### config.mk
export PLATFORM = ihp-sg13g2
export DESIGN_NAME = costas_loop_ctrl_flat
export DESIGN_NICKNAME = d
export VERILOG_FILES = /design/src/rtl/costas_ctrl_pkg.sv /design/src/rtl/costas_loop_ctrl_if.sv /design/src/rtl/err_mag_cmp.sv /design/src/rtl/costas_loop_ctrl.sv /design/src/flat_wrapper.sv
export SDC_FILE = /design/constraint.sdc
export NUM_CORES = 1
export LEC_CHECK = 0
export BUFFER_PORTS_ARGS = -buffer_cell sg13g2_buf_4
export CORE_ASPECT_RATIO = 1.1
export CORE_MARGIN = 22
export CORE_UTILIZATION = 50
export DETAILED_ROUTE_END_ITERATION = 10
export PLACE_DENSITY = 0.77
export SLEW_MARGIN = 10
export SYNTH_ARGS = -nofsm -noshare
export SYNTH_HDL_FRONTEND = slang
export SYNTH_SLANG_ARGS = --single-unit
### constraint.sdc
create_clock -name clk -period 1.66 [get_ports clk]
set_clock_uncertainty 0.2 [all_clocks]
set_input_delay 0.249 -clock clk [delete_from_list [all_inputs] [get_ports clk]]
set_output_delay 0.249 -clock clk [all_outputs]
set_load 0.03 [all_outputs]
### src/rtl/costas_ctrl_pkg.sv
// Shared state encoding for the Costas loop sequencing controller.
package costas_ctrl_pkg;
  localparam int STATE_W = 2;

  typedef enum logic [STATE_W-1:0] {
    FLUSH   = 2'd0,
    ACQUIRE = 2'd1,
    LOCKED  = 2'd2
  } state_t;
endpackage

### src/rtl/costas_loop_ctrl_if.sv
// Mode-request, phase-error and status bundle between the Costas datapath and its controller.
interface costas_loop_ctrl_if #(
  parameter int WIDTH = 16
);
  import costas_ctrl_pkg::*;

  logic               mode_req_bpsk;
  logic               mode_req_valid;
  logic               mode_req_ready;
  logic [WIDTH-1:0]   error_tdata;
  logic               error_tvalid;
  logic               is_bpsk;
  logic               loop_rst;
  logic               narrow_bw;
  logic               locked;
  logic [STATE_W-1:0] state;
  logic [7:0]         retry_cnt;

  modport master (
    output mode_req_bpsk, mode_req_valid, error_tdata, error_tvalid,
    input  mode_req_ready, is_bpsk, loop_rst, narrow_bw, locked, state, retry_cnt
  );

  modport slave (
    input  mode_req_bpsk, mode_req_valid, error_tdata, error_tvalid,
    output mode_req_ready, is_bpsk, loop_rst, narrow_bw, locked, state, retry_cnt
  );
endinterface

### src/rtl/err_mag_cmp.sv
// Saturating |err| against the lock threshold; purely combinational, good = |err| < LOCK_THRESH.
module err_mag_cmp #(
  parameter int WIDTH       = 16,
  parameter int LOCK_THRESH = 512
) (
  input  logic signed [WIDTH-1:0] err,
  output logic                    good
);
  localparam logic [WIDTH-1:0] MAG_MAX  = {1'b0, {(WIDTH-1){1'b1}}};
  localparam logic [31:0]      THRESH_U = LOCK_THRESH;

  logic [WIDTH-1:0] err_u;
  logic [WIDTH-1:0] neg;
  logic [WIDTH-1:0] mag;

  assign err_u = err;
  assign neg   = ~err_u + WIDTH'(1);

  // Negating the most negative value leaves the sign bit set; clamp it.
  always_comb begin
    mag = err_u;
    if (err_u[WIDTH-1]) begin
      mag = neg[WIDTH-1] ? MAG_MAX : neg;
    end
  end

  assign good = (32'(mag) < THRESH_U);
endmodule

### src/rtl/costas_loop_ctrl.sv
// Costas loop sequencer: flush / acquire / lock FSM with hysteresis and mode-change flushing.
// Outputs registered; ready = state != FLUSH. Optional acquisition timeout via COSTAS_CTRL_TIMEOUT_EN.
module costas_loop_ctrl
  import costas_ctrl_pkg::*;
#(
  parameter int WIDTH        = 16,
  parameter int LOCK_THRESH  = 512,
  parameter int LOCK_CNT     = 1024,
  parameter int UNLOCK_CNT   = 256,
  parameter int FLUSH_CYCLES = 16,
  parameter int ACQ_TIMEOUT  = 65536
) (
  input  logic               clk,
  input  logic               rst,
  costas_loop_ctrl_if.slave  bus
);
  localparam int GOOD_W = $clog2(LOCK_CNT + 1);
  localparam int BAD_W  = $clog2(UNLOCK_CNT + 1);
  localparam int FL_W   = $clog2(FLUSH_CYCLES + 1);

  localparam logic [GOOD_W-1:0] GOOD_LAST = GOOD_W'(LOCK_CNT - 1);
  localparam logic [GOOD_W-1:0] GOOD_SAT  = GOOD_W'(LOCK_CNT);
  localparam logic [BAD_W-1:0]  BAD_LAST  = BAD_W'(UNLOCK_CNT - 1);
  localparam logic [FL_W-1:0]   FL_INIT   = FL_W'(FLUSH_CYCLES - 1);

  if (LOCK_CNT < 1 || UNLOCK_CNT < 1 || FLUSH_CYCLES < 1 || ACQ_TIMEOUT < 1 || LOCK_THRESH < 0)
  begin : g_param_chk
    $error("costas_loop_ctrl: counts must be >= 1 and threshold >= 0");
  end

  state_t            state, state_nx;
  logic [GOOD_W-1:0] good_cnt, good_nx;
  logic [BAD_W-1:0]  bad_cnt, bad_nx;
  logic [FL_W-1:0]   flush_cnt, flush_nx;
  logic              bpsk_q, bpsk_nx;
  logic              loop_rst_q, narrow_q, locked_q;
  logic              err_good;
  logic              ready;
  logic              change;
  logic              timeout;

  err_mag_cmp #(
    .WIDTH       (WIDTH),
    .LOCK_THRESH (LOCK_THRESH)
  ) u_err_mag_cmp (
    .err  (bus.error_tdata),
    .good (err_good)
  );

  assign ready  = (state != FLUSH);
  assign change = bus.mode_req_valid && ready && (bus.mode_req_bpsk != bpsk_q);

  always_comb begin
    state_nx = state;
    good_nx  = good_cnt;
    bad_nx   = bad_cnt;
    flush_nx = flush_cnt;
    bpsk_nx  = bpsk_q;
    case (state)
      FLUSH: begin
        good_nx = '0;
        bad_nx  = '0;
        if (flush_cnt == '0) state_nx = ACQUIRE;
        else                 flush_nx = flush_cnt - FL_W'(1);
      end
      ACQUIRE: begin
        if (bus.error_tvalid) begin
          if (!err_good) begin
            good_nx = '0;
          end else if (good_cnt == GOOD_LAST) begin
            good_nx  = GOOD_SAT;
            bad_nx   = '0;
            state_nx = LOCKED;
          end else begin
            good_nx = good_cnt + GOOD_W'(1);
          end
        end
        // A lock on the same edge wins over the timeout.
        if (state_nx == ACQUIRE && timeout) begin
          state_nx = FLUSH;
          flush_nx = FL_INIT;
          good_nx  = '0;
        end
      end
      LOCKED: begin
        if (bus.error_tvalid) begin
          if (err_good) begin
            bad_nx = '0;
          end else if (bad_cnt == BAD_LAST) begin
            bad_nx   = '0;
            good_nx  = '0;
            state_nx = ACQUIRE;
          end else begin
            bad_nx = bad_cnt + BAD_W'(1);
          end
        end
      end
      default: begin
        state_nx = FLUSH;
        flush_nx = FL_INIT;
      end
    endcase
    // Mode changes override every other transition and always re-flush the loop.
    if (change) begin
      state_nx = FLUSH;
      flush_nx = FL_INIT;
      bpsk_nx  = bus.mode_req_bpsk;
      good_nx  = '0;
      bad_nx   = '0;
    end
  end

  always_ff @(posedge clk) begin
    if (rst) begin
      state      <= FLUSH;
      good_cnt   <= '0;
      bad_cnt    <= '0;
      flush_cnt  <= FL_INIT;
      bpsk_q     <= 1'b1;
      loop_rst_q <= 1'b1;
      narrow_q   <= 1'b0;
      locked_q   <= 1'b0;
    end else begin
      state      <= state_nx;
      good_cnt   <= good_nx;
      bad_cnt    <= bad_nx;
      flush_cnt  <= flush_nx;
      bpsk_q     <= bpsk_nx;
      loop_rst_q <= (state_nx == FLUSH);
      narrow_q   <= (state_nx == LOCKED);
      locked_q   <= (state_nx == LOCKED);
    end
  end

`ifdef COSTAS_CTRL_TIMEOUT_EN
  localparam int               TMR_W    = $clog2(ACQ_TIMEOUT + 1);
  localparam logic [TMR_W-1:0] TMR_LAST = TMR_W'(ACQ_TIMEOUT - 1);

  logic [TMR_W-1:0] acq_tmr;
  logic [7:0]       retry_q;

  assign timeout = (acq_tmr == TMR_LAST);

  // Timer restarts on every entry to ACQUIRE; an ACQUIRE->FLUSH without a mode change is a timeout.
  always_ff @(posedge clk) begin
    if (rst) begin
      acq_tmr <= '0;
      retry_q <= '0;
    end else begin
      acq_tmr <= (state == ACQUIRE && state_nx == ACQUIRE) ? acq_tmr + TMR_W'(1) : '0;
      if (state == ACQUIRE && state_nx == FLUSH && !change && retry_q != 8'hFF)
        retry_q <= retry_q + 8'd1;
    end
  end

  assign bus.retry_cnt = retry_q;
`else
  assign timeout       = 1'b0;
  assign bus.retry_cnt = '0;
`endif

  assign bus.mode_req_ready = ready;
  assign bus.is_bpsk        = bpsk_q;
  assign bus.loop_rst       = loop_rst_q;
  assign bus.narrow_bw      = narrow_q;
  assign bus.locked         = locked_q;
  assign bus.state          = state;
endmodule
### src/flat_wrapper.sv
// flat-port wrapper written by rule: the top's interface ports become plain ports
module costas_loop_ctrl_flat import costas_ctrl_pkg::*;
#(
  parameter int WIDTH        = 16,
  parameter int LOCK_THRESH  = 512,
  parameter int LOCK_CNT     = 1024,
  parameter int UNLOCK_CNT   = 256,
  parameter int FLUSH_CYCLES = 16,
  parameter int ACQ_TIMEOUT  = 65536
)
  (clk, rst, bus_mode_req_bpsk, bus_mode_req_valid, bus_error_tdata, bus_error_tvalid, bus_mode_req_ready, bus_is_bpsk, bus_loop_rst, bus_narrow_bw, bus_locked, bus_state, bus_retry_cnt);
  costas_loop_ctrl_if #(.WIDTH(WIDTH)) bus_i ();
  input  logic clk;
  input  logic rst;
  input wire logic [$bits(bus_i.mode_req_bpsk)-1:0] bus_mode_req_bpsk;
  input wire logic [$bits(bus_i.mode_req_valid)-1:0] bus_mode_req_valid;
  input wire logic [$bits(bus_i.error_tdata)-1:0] bus_error_tdata;
  input wire logic [$bits(bus_i.error_tvalid)-1:0] bus_error_tvalid;
  output wire logic [$bits(bus_i.mode_req_ready)-1:0] bus_mode_req_ready;
  output wire logic [$bits(bus_i.is_bpsk)-1:0] bus_is_bpsk;
  output wire logic [$bits(bus_i.loop_rst)-1:0] bus_loop_rst;
  output wire logic [$bits(bus_i.narrow_bw)-1:0] bus_narrow_bw;
  output wire logic [$bits(bus_i.locked)-1:0] bus_locked;
  output wire logic [$bits(bus_i.state)-1:0] bus_state;
  output wire logic [$bits(bus_i.retry_cnt)-1:0] bus_retry_cnt;
  assign bus_i.mode_req_bpsk = bus_mode_req_bpsk;
  assign bus_i.mode_req_valid = bus_mode_req_valid;
  assign bus_i.error_tdata = bus_error_tdata;
  assign bus_i.error_tvalid = bus_error_tvalid;
  assign bus_mode_req_ready = bus_i.mode_req_ready;
  assign bus_is_bpsk = bus_i.is_bpsk;
  assign bus_loop_rst = bus_i.loop_rst;
  assign bus_narrow_bw = bus_i.narrow_bw;
  assign bus_locked = bus_i.locked;
  assign bus_state = bus_i.state;
  assign bus_retry_cnt = bus_i.retry_cnt;
  costas_loop_ctrl #(.WIDTH(WIDTH), .LOCK_THRESH(LOCK_THRESH), .LOCK_CNT(LOCK_CNT), .UNLOCK_CNT(UNLOCK_CNT), .FLUSH_CYCLES(FLUSH_CYCLES), .ACQ_TIMEOUT(ACQ_TIMEOUT)) u_core (.clk(clk), .rst(rst), .bus(bus_i));
endmodule
# Word-level counts from Yosys, hierarchy flattened
# Cells that the tools add are included.
dict set report classes {
  n_reduce_logical 12
  magnitude_cmp 1
  add_sub_neg 4
  muxes 27
  bitwise_logic 2
  eq_ne 13
}
# cell count
set ops {}
lappend ops {{2-to-1 mux 11 bit} 6}
lappend ops {{2-to-1 mux 9 bit} 6}
lappend ops {{one-hot mux 11 bit (3 select lines)} 1}
lappend ops {{2-to-1 mux 15 bit} 2}
lappend ops {{one-hot mux 9 bit (3 select lines)} 1}
lappend ops {{adder 16 x 1 -> 16 bit (second input constant)} 1}
lappend ops {{less-than comparator 16 x 10 -> 1 bit (second input constant)} 1}
lappend ops {{2-to-1 mux 2 bit} 8}
lappend ops {{NOT 16 bit} 1}
lappend ops {{adder 11 x 1 -> 11 bit (second input constant)} 1}
lappend ops {{equality test 11 x 10 -> 1 bit (second input constant)} 1}
lappend ops {{one-hot mux 5 bit (2 select lines)} 1}
lappend ops {{AND reduction 5 bit} 2}
lappend ops {{adder 9 x 1 -> 9 bit (second input constant)} 1}
lappend ops {{equality test 9 x 8 -> 1 bit (second input constant)} 1}
lappend ops {{inequality test 2 bit (second input constant)} 4}
lappend ops {{inequality test 2 x 1 -> 1 bit (second input constant)} 3}
lappend ops {{one-hot mux 2 bit (3 select lines)} 1}
lappend ops {{logical NOT 5 bit} 1}
lappend ops {{2-to-1 mux 5 bit} 1}
lappend ops {{subtractor 5 x 1 -> 5 bit (second input constant)} 1}
lappend ops {{equality test 2 bit (second input constant)} 2}
lappend ops {{logical NOT 2 bit} 2}
lappend ops {{OR reduction 2 bit} 2}
lappend ops {{other kinds (7)} 8}
dict set report totals {
  elab_cells 66
  reg_bits 30
  input_bits 21
}

# Longest topological paths before layout
# Gate-level depths: netlist (run 1).
dict set report logic_depth {
  depth_word 10
  depth_mapped 7
}

# Modules after synthesis
# Synthesis (run 1) repeated with hierarchy kept, for this count alone.
dict set report unflattened {
  hier_cells 226
  hier_area_um2 3320.2
}
# module n_inst cells_per_inst area_each_um2
set by_module_without_submodules {}
lappend by_module_without_submodules {costas_loop_ctrl 1 217 3209.6}
lappend by_module_without_submodules {err_mag_cmp 1 9 110.7}

# Least setup slack after synthesis (run 1)
# No wires, ideal clock.
dict set report synth_timing {
  path_type {input-to-reg}
  start {in bus_error_tdata[8]}
  end {reg u_core.bad_cnt[3]}
  setup_slack_ns 0.073
  stages 7
  setup_time_ns 0.117
  t_arrival_ns 1.270
  t_required_ns 1.343
  path_cell_list {nor4_2 nand3_1 a221oi_1 nand3_1 buf_4 nor4_2 a21o_1}
}
dict set report synth_via {
  elab_chain_cells 8
}
# item line
set synth_rtl {}
lappend synth_rtl {{from (decl)} flat_wrapper.sv:17} ;# input wire logic [$bits(bus_i.error_tdata)-1:0] bus_error_tdata;
lappend synth_rtl {{NOT 16 bit} err_mag_cmp.sv:17} ;# assign neg = ~err_u + WIDTH'(1);
lappend synth_rtl {{adder 16 x 1 -> 16 bit} err_mag_cmp.sv:17}
lappend synth_rtl {{2-to-1 mux 15 bit} err_mag_cmp.sv:23} ;# mag = neg[WIDTH-1] ? MAG_MAX : neg;
lappend synth_rtl {{2-to-1 mux 15 bit (*)} err_mag_cmp.sv:22} ;# if (err_u[WIDTH-1]) begin
lappend synth_rtl {{less-than comparator 16 x 10 -> 1 bit (*)} err_mag_cmp.sv:27} ;# assign good = (32'(mag) < THRESH_U);
lappend synth_rtl {{2-to-1 mux 9 bit} costas_loop_ctrl.sv:87} ;# if (err_good) begin
lappend synth_rtl {{2-to-1 mux 9 bit} costas_loop_ctrl.sv:86} ;# if (bus.error_tvalid) begin
lappend synth_rtl {{one-hot mux 9 bit (3 select lines)} costas_loop_ctrl.sv:59} ;# case (state)
lappend synth_rtl {{to (signal assigned)} costas_loop_ctrl.sv:126} ;# bad_cnt <= bad_nx;
lappend synth_rtl {{to (decl)} costas_loop_ctrl.sv:33} ;# logic [BAD_W-1:0] bad_cnt, bad_nx;
# Every way passes the cells marked *; elsewhere a longest branch is shown, timed or not. The select of a mux whose other input is x is not followed.
# A chain may end at the register's enable or synchronous reset.

# Final worst setup path (run 1)
dict set report layout_timing {
  start {reg u_core.bad_cnt[1]}
  end {reg u_core.good_cnt[6]}
}
dict set report layout_via {
  elab_chain_cells 3
}
# item line
set layout_rtl {}
lappend layout_rtl {{equality test 9 x 8 -> 1 bit} costas_loop_ctrl.sv:89} ;# end else if (bad_cnt == BAD_LAST) begin
lappend layout_rtl {{inequality test 2 x 1 -> 1 bit (no line)} -}
lappend layout_rtl {{AND reduction 5 bit (no line)} -}
lappend layout_rtl {{to (signal assigned)} costas_loop_ctrl.sv:125} ;# good_cnt <= good_nx;
lappend layout_rtl {{to (decl)} costas_loop_ctrl.sv:32} ;# logic [GOOD_W-1:0] good_cnt, good_nx;
# No other way between the ends.

==> results of run 1 <==
[per-stage QoR]
| step | instances | setup slack (ns) | utilization | hold slack, ns | instance area, um^2 |
|---|---|---|---|---|---|
| 2_1_floorplan | 262 | 0.0731 | - | 0.0464 | 3480 |
| 3_3_place_gp | 296 | 0.0615 | 0.619 | 0.0578 | 3930 |
| 3_5_place_dp | 296 | 0.0249 | 0.619 | 0.0662 | 3930 |
| 4_1_cts | 308 | 0.132 | 0.643 | 0.0194 | 4080 |
| 5_1_grt | 308 | 0.00671 | 0.644 | 0.0156 | 4090 |
| 6_report | 308 | 0.128 | 0.644 | 0.0255 | 4090 |
[sequential cells by signal, summed over array words and instances (netlist names)]
signal / count
u_core.bus.is_bpsk: 1
u_core.bus.loop_rst: 1
u_core.bus.state: 2
u_core.good_cnt: 11
u_core.bad_cnt: 9
u_core.flush_cnt: 5
[cells by family after synthesis]
| logic type | synth area share |
|---|---|
| XOR/XNOR | 0.00899 |
| buffers and inverters | 0.0596 |
| other | 0.00450 |
| AND/OR/NAND/NOR | 0.320 |
| AO/OA/AOI/OAI | 0.166 |
| flip-flops | 0.440 |
[how the worst min path moves through the flow]
stage | end | slack, ns | start | cells after the start
detailed placement | u_core.bad_cnt[8]$_SDFFE_PP0P_ | 0.07 | u_core.bad_cnt[8]$_SDFFE_PP0P_ | 2
global route | u_core.bus.is_bpsk$_SDFFE_PP1P_ | 0.02 | rst | 3
global placement | u_core.bad_cnt[8]$_SDFFE_PP0P_ | 0.06 | u_core.bad_cnt[8]$_SDFFE_PP0P_ | 2
CTS | u_core.bus.is_bpsk$_SDFFE_PP1P_ | 0.02 | rst | 3
floorplan | u_core.bad_cnt[8]$_SDFFE_PP0P_ | 0.05 | u_core.bad_cnt[8]$_SDFFE_PP0P_ | 2
finish | u_core.bus.is_bpsk$_SDFFE_PP1P_ | 0.03 | rst | 3
[area by class of cell]
cell class | instances | share of cell area
clock buffer | 9 | 0.0319
clock inverter | 3 | 0.00399
inverter | 10 | 0.0133
multi-input combinational | 169 | 0.394
sequential | 29 | 0.347
tie | 37 | 0.0657
timing repair buffer | 51 | 0.144
[layer usage]
layer,share of wire,wire [um],up-vias
Metal1,-,-,927
Metal2,0.62,3840,717
Metal3,0.35,2150,34
Metal4,0.031,189,0
Metal5,0,0,-
[power groups by stage]
stage | sequential, W | clock (W) | combinational [W]
floorplan | 0.000946 | 0 | 0.0000347
global placement | 0.000947 | 0 | 0.0000669
detailed placement | 0.000947 | 0 | 0.0000677
CTS | 0.000937 | 0.000393 | 0.0000679
global route | 0.000936 | 0.000421 | 0.0000759
finish | 0.000937 | 0.000384 | 0.0000695
[Yosys cell counts, types with 5 or more instances]
cell      instances
nand4_1           5
nor3_1           18
o21ai_1          33
nand3_1           9
a21oi_1          10
a21o_1            7
nand2b_1          5
nor2_1           16
and2_1           15
inv_1            10
dfrbpq_1         29
nand2_1          27
buf_1            15
[worst min-delay path: stages]
cell and delay [ns]:
buf_4 0.07, inv_1 0.04, nand3_1 0.03
==> qor.csv, run 1 <==
stage;metric;value;unit
yosys;syn_avg_cell_area;14.2;um^2
critical_path;rr_endpoint;u_core.good_cnt[6]$_SDFFE_PP0P_;
critical_path;critPathRequiredTime;1.56;ns
clocking;hold_buffers;0;
yosys;synth_area_leaders;dfrbpq_1 (44%), o21ai_1 (9.3%), nand2_1 (6.1%), nor3_1 (5.1%), and2_1 (4.2%);
pwr;vdd_ir_drop_max;2710;uV
yosys;synth_cell_type_count;30;
clocking;clk_latency;0.22;ns
place;gp_congestion;0.489;
run;cap_viol_max_count;0;
critical_path;cp.depth;7;
pwr;p_comb_frac;0.050;
critical_path;cp-startpoint;u_core.bad_cnt[1]$_SDFFE_PP0P_;
yosys;postSynthCellCount;227;
critical_path;worstPathCellList;and4_1 -> nand4_1 -> nor4_2 -> a221oi_1 -> buf_1 -> o21ai_1 -> o21ai_1;
die;core;6350;um^2
global_route;grt_use_metal4;0;
route;viasPerCell;5.45;
global_route;first_global_vias;1651;
yosys;yosysWarnings;1;
critical_path;r2r_slack;0.13;ns
global_route;gr-total-overflow;0;
critical_path;cp-start-kind;flop;
critical_path;path_class;reg -> reg;
finish;nNetsFinal;328;
critical_path;cp_top_family;simple AND/OR/NAND/NOR gates;
clocking;cts_tree;built;
critical_path;cp_slowest_cell;dfrbpq_1;
die;ios;36;
pwr;intPower;0.00117;W
critical_path;arrival;1.44;ns
sta;min_period_over_period;0.923;
die;die_h;128;um
pwr;seqPwrFrac;0.674;
critical_path;crit_path_frequent_cell;o21ai_1;
sta;rsz0062_at_grt;false;
route;firstDrtPassIters;4;
place;io_buffers;27;
sta;setup_tns;0;ns
clocking;cts_setup_buffers;0;
yosys;synth_top_area_share;0.440;
route;postRouteAntennaNets;0;
sta;max_freq;0.653;GHz
finish;final_common_cell;buf_4;
route;wl_per_cell;20.1;um
critical_path;end_kind;flop;
route;drc;0;
clocking;clockRootBuffer;buf_4;
critical_path;crit_fanout;6;
global_route;metal2_usage;0.172;
yosys;synth_top_area_cell;dfrbpq_1;
finish;multiInputGateArea;1610;um^2
global_route;antenna_found_initial;0;
sta;fin_crit;1.53;ns
critical_path;max_stage_delay;0.22;ns
die;die_x;121;um
global_route;top_usage_layer;Metal2;
pwr;finalPower;0.00139;W
finish;fill_cells;362;
finish;antenna_cells;0;
global_route;grt_pass1_wl;9960;um
sta;drv_slew;0;
place;place_hpwl;4880;um
pwr;sw_frac_of_total;0.160;
critical_path;path_buf_inv;1;
die;core.rowCount;22;
clocking;ctsLongestPathBuffers;2;
status;status;complete, no violations;
clocking;h-tree-depth;3;
route;via_count;1678;
die;dieArea;15500;um^2
die;start_util;0.509;
critical_path;reg2reg_from;u_core.bad_cnt[1]$_SDFFE_PP0P_;
clocking;path_clk_slew;0.04;ns
global_route;track_usage;0.0591;
pwr;cellPowerDensity;340;nW/um^2
sta;fanout_violations;0;
sta;slew_headroom;0.873;
clocking;cts_sinks;29;
die;tap_cells;0;
yosys;ys_seq_area_frac;0.440;
pwr;power.switching;0.000222;W
finish;ff_latch_area;1420;um^2
yosys;syn_area;3230;um^2
finish;area_growth;26.7;%
global_route;grtUsagemetal3;0.0772;
sta;setup_viol;0;
min_path;hold_path.class;in -> reg;
route;dr.first_iter.drc_count;89;
sta;hold_viol;0;
critical_path;crit_end;u_core.good_cnt[6]$_SDFFE_PP0P_;
yosys;yosys_most_used_dff;dfrbpq_1;
pwr;p_leak;154;nW
finish;layout_common_cells;buf_4 (36), o21ai_1 (33), dfrbpq_1 (29), tiehi (29), nand2_1 (27);
clocking;cts-resized-gates;0;
finish;drive_gt1_frac;0.153;
pwr;pwr-share-clk;0.276;
sta;worst_slew_pin_slew;0.318;ns
global_route;grt_max_degree;9;
clocking;cts_buffers;9;
critical_path;r2r_cells;7;
yosys;ys_ff_latch;29;
route;routed_wirelength;6180;um
No activity file was read; power rests on OpenSTA's default activity.
==> inputs of run 2 (changes only) <==
--- a/config.mk
+++ b/config.mk
@@ -8,9 +8,8 @@
 export BUFFER_PORTS_ARGS = -buffer_cell sg13g2_buf_4
 export CORE_ASPECT_RATIO = 1.1
 export CORE_MARGIN = 22
-export CORE_UTILIZATION = 50
+export CORE_UTILIZATION = 30
 export DETAILED_ROUTE_END_ITERATION = 10
-export PLACE_DENSITY = 0.77
 export SLEW_MARGIN = 10
 export SYNTH_ARGS = -nofsm -noshare
 export SYNTH_HDL_FRONTEND = slang
==> qor.csv, run 2 (same netlist as run 1, synthesis figures left out) <==
stage;metric;value;unit;change
global_route;track_usage;0.0416;;-0.0175
route;drc;0;;unchanged
sta;fin_crit;1.54;ns;+0.00528 ns
finish;antenna_cells;0;;unchanged
global_route;antenna_found_initial;0;;unchanged
global_route;grt_pass1_wl;9940;um;-0.28%
finish;multiInputGateArea;1600;um^2;-0.68%
finish;final_common_cell;buf_4;;
clocking;cts_setup_buffers;0;;unchanged
place;dp_cells;295;;-0.34%
min_path;hold_start;bus_mode_req_bpsk;;
pwr;p_leak;405;nW;+160%
die;core;10400;um^2;+64%
clocking;hold_buffers;0;;unchanged
pwr;pwr-share-clk;0.268;;-0.008
finish;largest-register;u_core.good_cnt;;
die;tap_cells;0;;unchanged
finish;ff_latch_area;1420;um^2;unchanged
pwr;vdd_ir_drop_max;2380;uV;-12%
finish;finalNonFillerCells;307;;-0.32%
clocking;cts-resized-gates;0;;unchanged
sta;whs;0.0315;ns;+0.00600 ns
pwr;seqPwrFrac;0.681;;+0.007
sta;setup_viol;0;;unchanged
place;io_buffers;27;;unchanged
pwr;p_comb_frac;0.051;;about the same
sta;min_period_over_period;0.926;;+0.00318
clocking;clockRootBuffer;buf_4;;
run;cap_viol_max_count;0;;unchanged
min_path;min_path_cells;3;;unchanged
critical_path;arrival;1.42;ns;-0.02 ns
route;viasPerCell;5.41;;-0.75%
route;postRouteAntennaNets;0;;unchanged
die;start_util;0.310;;-0.199
finish;fill_cells;690;;+91%
sta;drv_slew;0;;unchanged
die;dieArea;21800;um^2;+41%
clocking;cts_buffers;9;;unchanged
critical_path;max_stage_delay;0.24;ns;+0.02 ns
place;place_ws;0.0433;ns;+0.0184 ns
critical_path;rr_endpoint;u_core.good_cnt[2]$_SDFFE_PP0P_;;
critical_path;reg2reg_from;u_core.bad_cnt[0]$_SDFFE_PP0P_;;
finish;top_regs;u_core.good_cnt (11), u_core.bad_cnt (9), u_core.flush_cnt (5);;
pwr;intPower;0.00117;W;about the same
global_route;grt_max_degree;9;;unchanged
clocking;cts_tree;built;;
die;ios;36;;unchanged
critical_path;path_class;reg -> reg;;
status;status;complete, no violations;;
global_route;first_global_vias;1668;;+1.0%
pwr;cellPowerDensity;337;nW/um^2;-0.77%
finish;area_growth;26.5;%;
sta;slew_headroom;0.871;;-0.00226
clocking;path_clk_slew;0.04;ns;about the same
route;dr.max_layer_used;Metal4;;
critical_path;crit_fanout;6;;unchanged
route;routed_wirelength;6150;um;-0.44%
finish;layout_common_cells;buf_4 (38), o21ai_1 (33), dfrbpq_1 (29), tiehi (29), nand2_1 (27);;
critical_path;cp_slowest_cell;dfrbpq_1;;
pwr;sw_frac_of_total;0.151;;-0.00889
die;core.rowCount;28;;+27%
clocking;ctsLongestPathBuffers;2;;unchanged
critical_path;cp-start-kind;flop;;
route;via_count;1660;;-1.1%
die;die_x;143;um;+18%
route;wl_per_cell;20.0;um;-0.11%
sta;worst_slew_pin_slew;0.324;ns;+0.00565 ns
critical_path;critPathRequiredTime;1.55;ns;about the same
min_path;hold_path.class;in -> reg;;
route;wl_metal2;3830;um;-0.23%
route;wl_metal4;131;um;-31%
sta;max_freq;0.651;GHz;-0.34%
place;place_hpwl;4950;um;+1.6%
critical_path;r2r_slack;0.12;ns;about the same
global_route;gr-total-overflow;0;;unchanged
route;dr.first_iter.drc_count;73;;-18%
place;gp_congestion;0.490;;+0.18%
pwr;power.switching;0.000208;W;-6.5%
finish;drive_gt1_frac;0.150;;-0.00276
critical_path;end_kind;flop;;
sta;worst_slack;0.123;ns;-0.00527 ns
route;dr_wl_metal3;2190;um;+1.9%
sta;setup_tns;0;ns;unchanged
critical_path;r2r_cells;7;;unchanged
clocking;cts_sinks;29;;unchanged
route;firstDrtPassIters;4;;unchanged
clocking;clk_latency;0.22;ns;about the same
sta;hold_viol;0;;unchanged
sta;fanout_violations;0;;unchanged
critical_path;worstPathCellList;and4_1 -> nand4_1 -> nor4_1 -> a221oi_1 -> buf_1 -> nand2b_1 -> a21oi_1;;
sta;rsz0062_at_grt;false;;
die;die_h;153;um;+19%
clocking;h-tree-depth;3;;unchanged
finish;largest_reg_flops;11;;unchanged
finish;nNetsFinal;327;;-0.30%
min_path;whs_endpoint;u_core.bus.is_bpsk$_SDFFE_PP1P_;;
run 2: cell count changes in the layout (fill, tap and decap cells not counted):
cell | before | now
nor4_1 | 3 | 4
nor4_2 | 4 | 3
buf_4 | 36 | 38
buf_1 | 20 | 19
buf_2 | 3 | 1
run 2: power groups by stage:
| stage | combinational (W) | clock [W] | sequential [W] |
|---|---|---|---|
| after floorplan | 0.0000347 | 0 | 0.000946 |
| after global placement | 0.0000689 | 0 | 0.000947 |
| after detailed placement | 0.0000692 | 0 | 0.000947 |
| after CTS | 0.0000693 | 0.000384 | 0.000937 |
| after global routing | 0.0000788 | 0.000407 | 0.000937 |
| final | 0.0000708 | 0.000369 | 0.000937 |
run 2: worst max-delay path: cells and delay by family, from the launching register on:
family / cells / cell delay (ns)
buffers and inverters: 1 / 0.16
AO/OA/AOI/OAI: 2 / 0.20
AND/OR/NAND/NOR: 4 / 0.61
flip-flops: 1 / 0.24
run 2: how the worst max path moves through the flow:
| stage | cells after the start | slack (ns) | to | start |
|---|---|---|---|---|
| 2_1_floorplan | 7 | 0.07 | u_core.bad_cnt[3]$_SDFFE_PP0P_ | bus_error_tdata[8] |
| 3_3_place_gp | 8 | 0.08 | u_core.good_cnt[3]$_SDFFE_PP0P_ | bus_error_tdata[11] |
| 3_5_place_dp | 8 | 0.04 | u_core.bad_cnt[3]$_SDFFE_PP0P_ | bus_error_tdata[8] |
| 4_1_cts | 7 | 0.11 | u_core.good_cnt[2]$_SDFFE_PP0P_ | u_core.bad_cnt[0]$_SDFFE_PP0P_ |
| 5_1_grt | 5 | 0.03 | bus_mode_req_ready | u_core.bus.state[1]$_SDFF_PP0_ |
| 6_report | 7 | 0.12 | u_core.good_cnt[2]$_SDFFE_PP0P_ | u_core.bad_cnt[0]$_SDFFE_PP0P_ |
run 2: layout make-up:
cell class	instances	area share
multi-input combinational	169	0.392
inverter	10	0.0133
sequential	29	0.348
clock inverter	3	0.00400
tie	37	0.0658
timing repair buffer	50	0.145
clock buffer	9	0.0320
run 2: stage by stage:
| stage | cell area, um^2 | util | total power (W) |
|---|---|---|---|
| 2_1_floorplan | 3480 | - | 0.000981 |
| 3_3_place_gp | 3940 | 0.378 | 0.00102 |
| 3_5_place_dp | 3940 | 0.378 | 0.00102 |
| 6_report | 4080 | 0.392 | 0.00138 |
| 4_1_cts | 4080 | 0.392 | 0.00139 |
| 5_1_grt | 4080 | 0.392 | 0.00142 |
run 2: routing by layer:
metal,vias to the layer above,GRT usage
Metal5,-,0
Metal4,0,0
Metal3,24,0.0579
Metal2,707,0.115
Metal1,929,-
==> inputs of run 3 (changes only) <==
--- a/config.mk
+++ b/config.mk
@@ -6,10 +6,11 @@
 export NUM_CORES = 1
 export LEC_CHECK = 0
 export BUFFER_PORTS_ARGS = -buffer_cell sg13g2_buf_4
-export CORE_ASPECT_RATIO = 1.1
+export CORE_ASPECT_RATIO = 1.4
 export CORE_MARGIN = 22
 export CORE_UTILIZATION = 30
 export DETAILED_ROUTE_END_ITERATION = 10
+export GPL_TIMING_DRIVEN = 1
 export SLEW_MARGIN = 10
 export SYNTH_ARGS = -nofsm -noshare
 export SYNTH_HDL_FRONTEND = slang
==> qor.csv, run 3 (same netlist as run 1, synthesis figures left out) <==
stage;metric;value;unit;change
die;core;10600;um^2;+1.5%
route;via_count;1664;;+0.24%
critical_path;arrival;1.41;ns;about the same
critical_path;cp-start-kind;flop;;
status;status;complete, no violations;;
finish;top_regs;u_core.good_cnt (11), u_core.bad_cnt (9), u_core.flush_cnt (5);;
clocking;h-tree-depth;3;;unchanged
sta;fanout_violations;0;;unchanged
sta;setup_tns;0;ns;unchanged
run;cap_viol_max_count;0;;unchanged
route;postRouteAntennaNets;0;;unchanged
global_route;track_usage;0.0427;;+0.00114
finish;fill_cells;698;;+1.2%
finish;layout_common_cells;buf_4 (36), o21ai_1 (33), dfrbpq_1 (29), tiehi (29), nand2_1 (27);;
sta;hold_viol;0;;unchanged
route;dr.first_iter.drc_count;53;;-27%
global_route;antenna_found_initial;0;;unchanged
place;dp_cells;294;;-0.34%
sta;worst_slew_pin_slew;0.310;ns;-0.0137 ns
die;dieArea;22000;um^2;+0.54%
place;gp_congestion;0.483;;-1.5%
sta;rsz0062_at_grt;false;;
sta;slew_headroom;0.876;;+0.00545
place;io_buffers;27;;unchanged
route;routed_wirelength;6300;um;+2.4%
clocking;cts_setup_buffers;0;;unchanged
clocking;cts_tree;built;;
clocking;clk_latency;0.22;ns;about the same
route;firstDrtPassIters;4;;unchanged
clocking;path_clk_slew;0.04;ns;about the same
finish;largest-register;u_core.good_cnt;;
pwr;vdd_ir_drop_max;1640;uV;-31%
die;die_h;167;um;+9.1%
critical_path;crit_fanout;6;;unchanged
finish;finalNonFillerCells;306;;-0.33%
critical_path;path_class;reg -> reg;;
clocking;clockRootBuffer;buf_4;;
min_path;hold_path.class;in -> reg;;
critical_path;worstPathCellList;and4_1 -> nand4_1 -> nor4_1 -> a221oi_1 -> buf_1 -> o21ai_1 -> a21oi_1;;
clocking;cts-resized-gates;0;;unchanged
critical_path;cp_slowest_cell;dfrbpq_1;;
die;start_util;0.305;;-0.00447
sta;min_period_over_period;0.920;;-0.00643
finish;nNetsFinal;326;;-0.31%
die;die_x;132;um;-7.9%
global_route;grt_pass1_wl;10300;um;+3.8%
pwr;cellPowerDensity;340;nW/um^2;+0.78%
critical_path;end_kind;flop;;
critical_path;max_stage_delay;0.23;ns;about the same
finish;drive_gt1_frac;0.160;;+0.0103
sta;fin_crit;1.53;ns;-0.0107 ns
finish;final_common_cell;buf_4;;
finish;largest_reg_flops;11;;unchanged
finish;area_growth;26.5;%;about the same
global_route;gr-total-overflow;0;;unchanged
global_route;first_global_vias;1711;;+2.6%
clocking;cts_buffers;9;;unchanged
sta;max_freq;0.655;GHz;+0.70%
sta;drv_slew;0;;unchanged
clocking;cts_sinks;29;;unchanged
place;place_hpwl;5100;um;+3.0%
sta;setup_viol;0;;unchanged
route;drc;0;;unchanged
critical_path;critPathRequiredTime;1.54;ns;about the same
clocking;ctsLongestPathBuffers;2;;unchanged
route;viasPerCell;5.44;;+0.57%
die;tap_cells;0;;unchanged
pwr;p_leak;417;nW;+2.9%
clocking;hold_buffers;0;;unchanged
finish;antenna_cells;0;;unchanged
die;ios;36;;unchanged
global_route;grt_max_degree;9;;unchanged
route;wl_per_cell;20.6;um;+2.7%
die;core.rowCount;32;;+14%
[run 3: cell count changes in the layout (fill, tap and decap cells not counted)]
| cell | change |
|---|---|
| buf_4 | -2 |
| buf_8 | +1 |
| buf_1 | -4 |
| buf_2 | +4 |
[run 3: where the power goes]
group | internal [W] | total (W) | switching (W)
clock network | 0.000203 | 0.000383 | 0.000179
registers | 0.000933 | 0.000937 | 0.00000344
logic | 0.0000299 | 0.0000687 | 0.0000388
total | 0.00117 | 0.00139 | 0.000221
[run 3: critical path, delay by kind of cell, from the launching register on]
family                 cells  cell delay (ns)
flip-flops                 1             0.23
AND/OR/NAND/NOR            3             0.51
AO/OA/AOI/OAI              3             0.31
buffers and inverters      1             0.14
[run 3: final timing paths]
path                                                      from                              end  slack [ns]  depth (start not counted)
worst max register to register  u_core.bad_cnt[0]$_SDFFE_PP0P_  u_core.good_cnt[2]$_SDFFE_PP0P_        0.13                          7
worst max-delay path            u_core.bad_cnt[0]$_SDFFE_PP0P_  u_core.good_cnt[2]$_SDFFE_PP0P_        0.13                          7
worst min-delay path                         bus_mode_req_bpsk  u_core.bus.is_bpsk$_SDFFE_PP1P_        0.03                          3
worst min register to register  u_core.bad_cnt[8]$_SDFFE_PP0P_   u_core.bad_cnt[8]$_SDFFE_PP0P_        0.07                          2
[run 3: cell type report]
class | count | area, um^2 | area share
flip-flops and latches | 29 | 1420 | 0.348
clock inverters | 3 | 16.3 | 0.00400
clock buffers | 9 | 131 | 0.0320
multi-input cells | 169 | 1600 | 0.392
inverters | 10 | 54.4 | 0.0133
tie cells | 37 | 269 | 0.0657
repair buffers | 49 | 593 | 0.145
[run 3: stage by stage]
| stage | total power (W) | hold WS, ns | instance area, um^2 | setup WS (ns) | utilization |
|---|---|---|---|---|---|
| finish | 0.00139 | 0.0312 | 4080 | 0.134 | 0.387 |
| global route | 0.00145 | 0.0183 | 4080 | 0.0128 | 0.387 |
| CTS | 0.00141 | 0.0133 | 4080 | 0.145 | 0.387 |
| detailed placement | 0.00101 | 0.0671 | 3940 | 0.0448 | 0.373 |
| global placement | 0.00101 | 0.0620 | 3940 | 0.0535 | 0.373 |
| floorplan | 0.000981 | 0.0464 | 3480 | 0.0731 | - |
[run 3: routing by layer]
metal / share of wire / global-route usage / vias to the layer above / wire length [um]
Metal5: 0 / 0 / - / 0
Metal4: 0.024 / 0 / 0 / 149
Metal3: 0.34 / 0.0540 / 26 / 2130
Metal2: 0.64 / 0.126 / 708 / 4020
Metal1: - / - / 930 / -
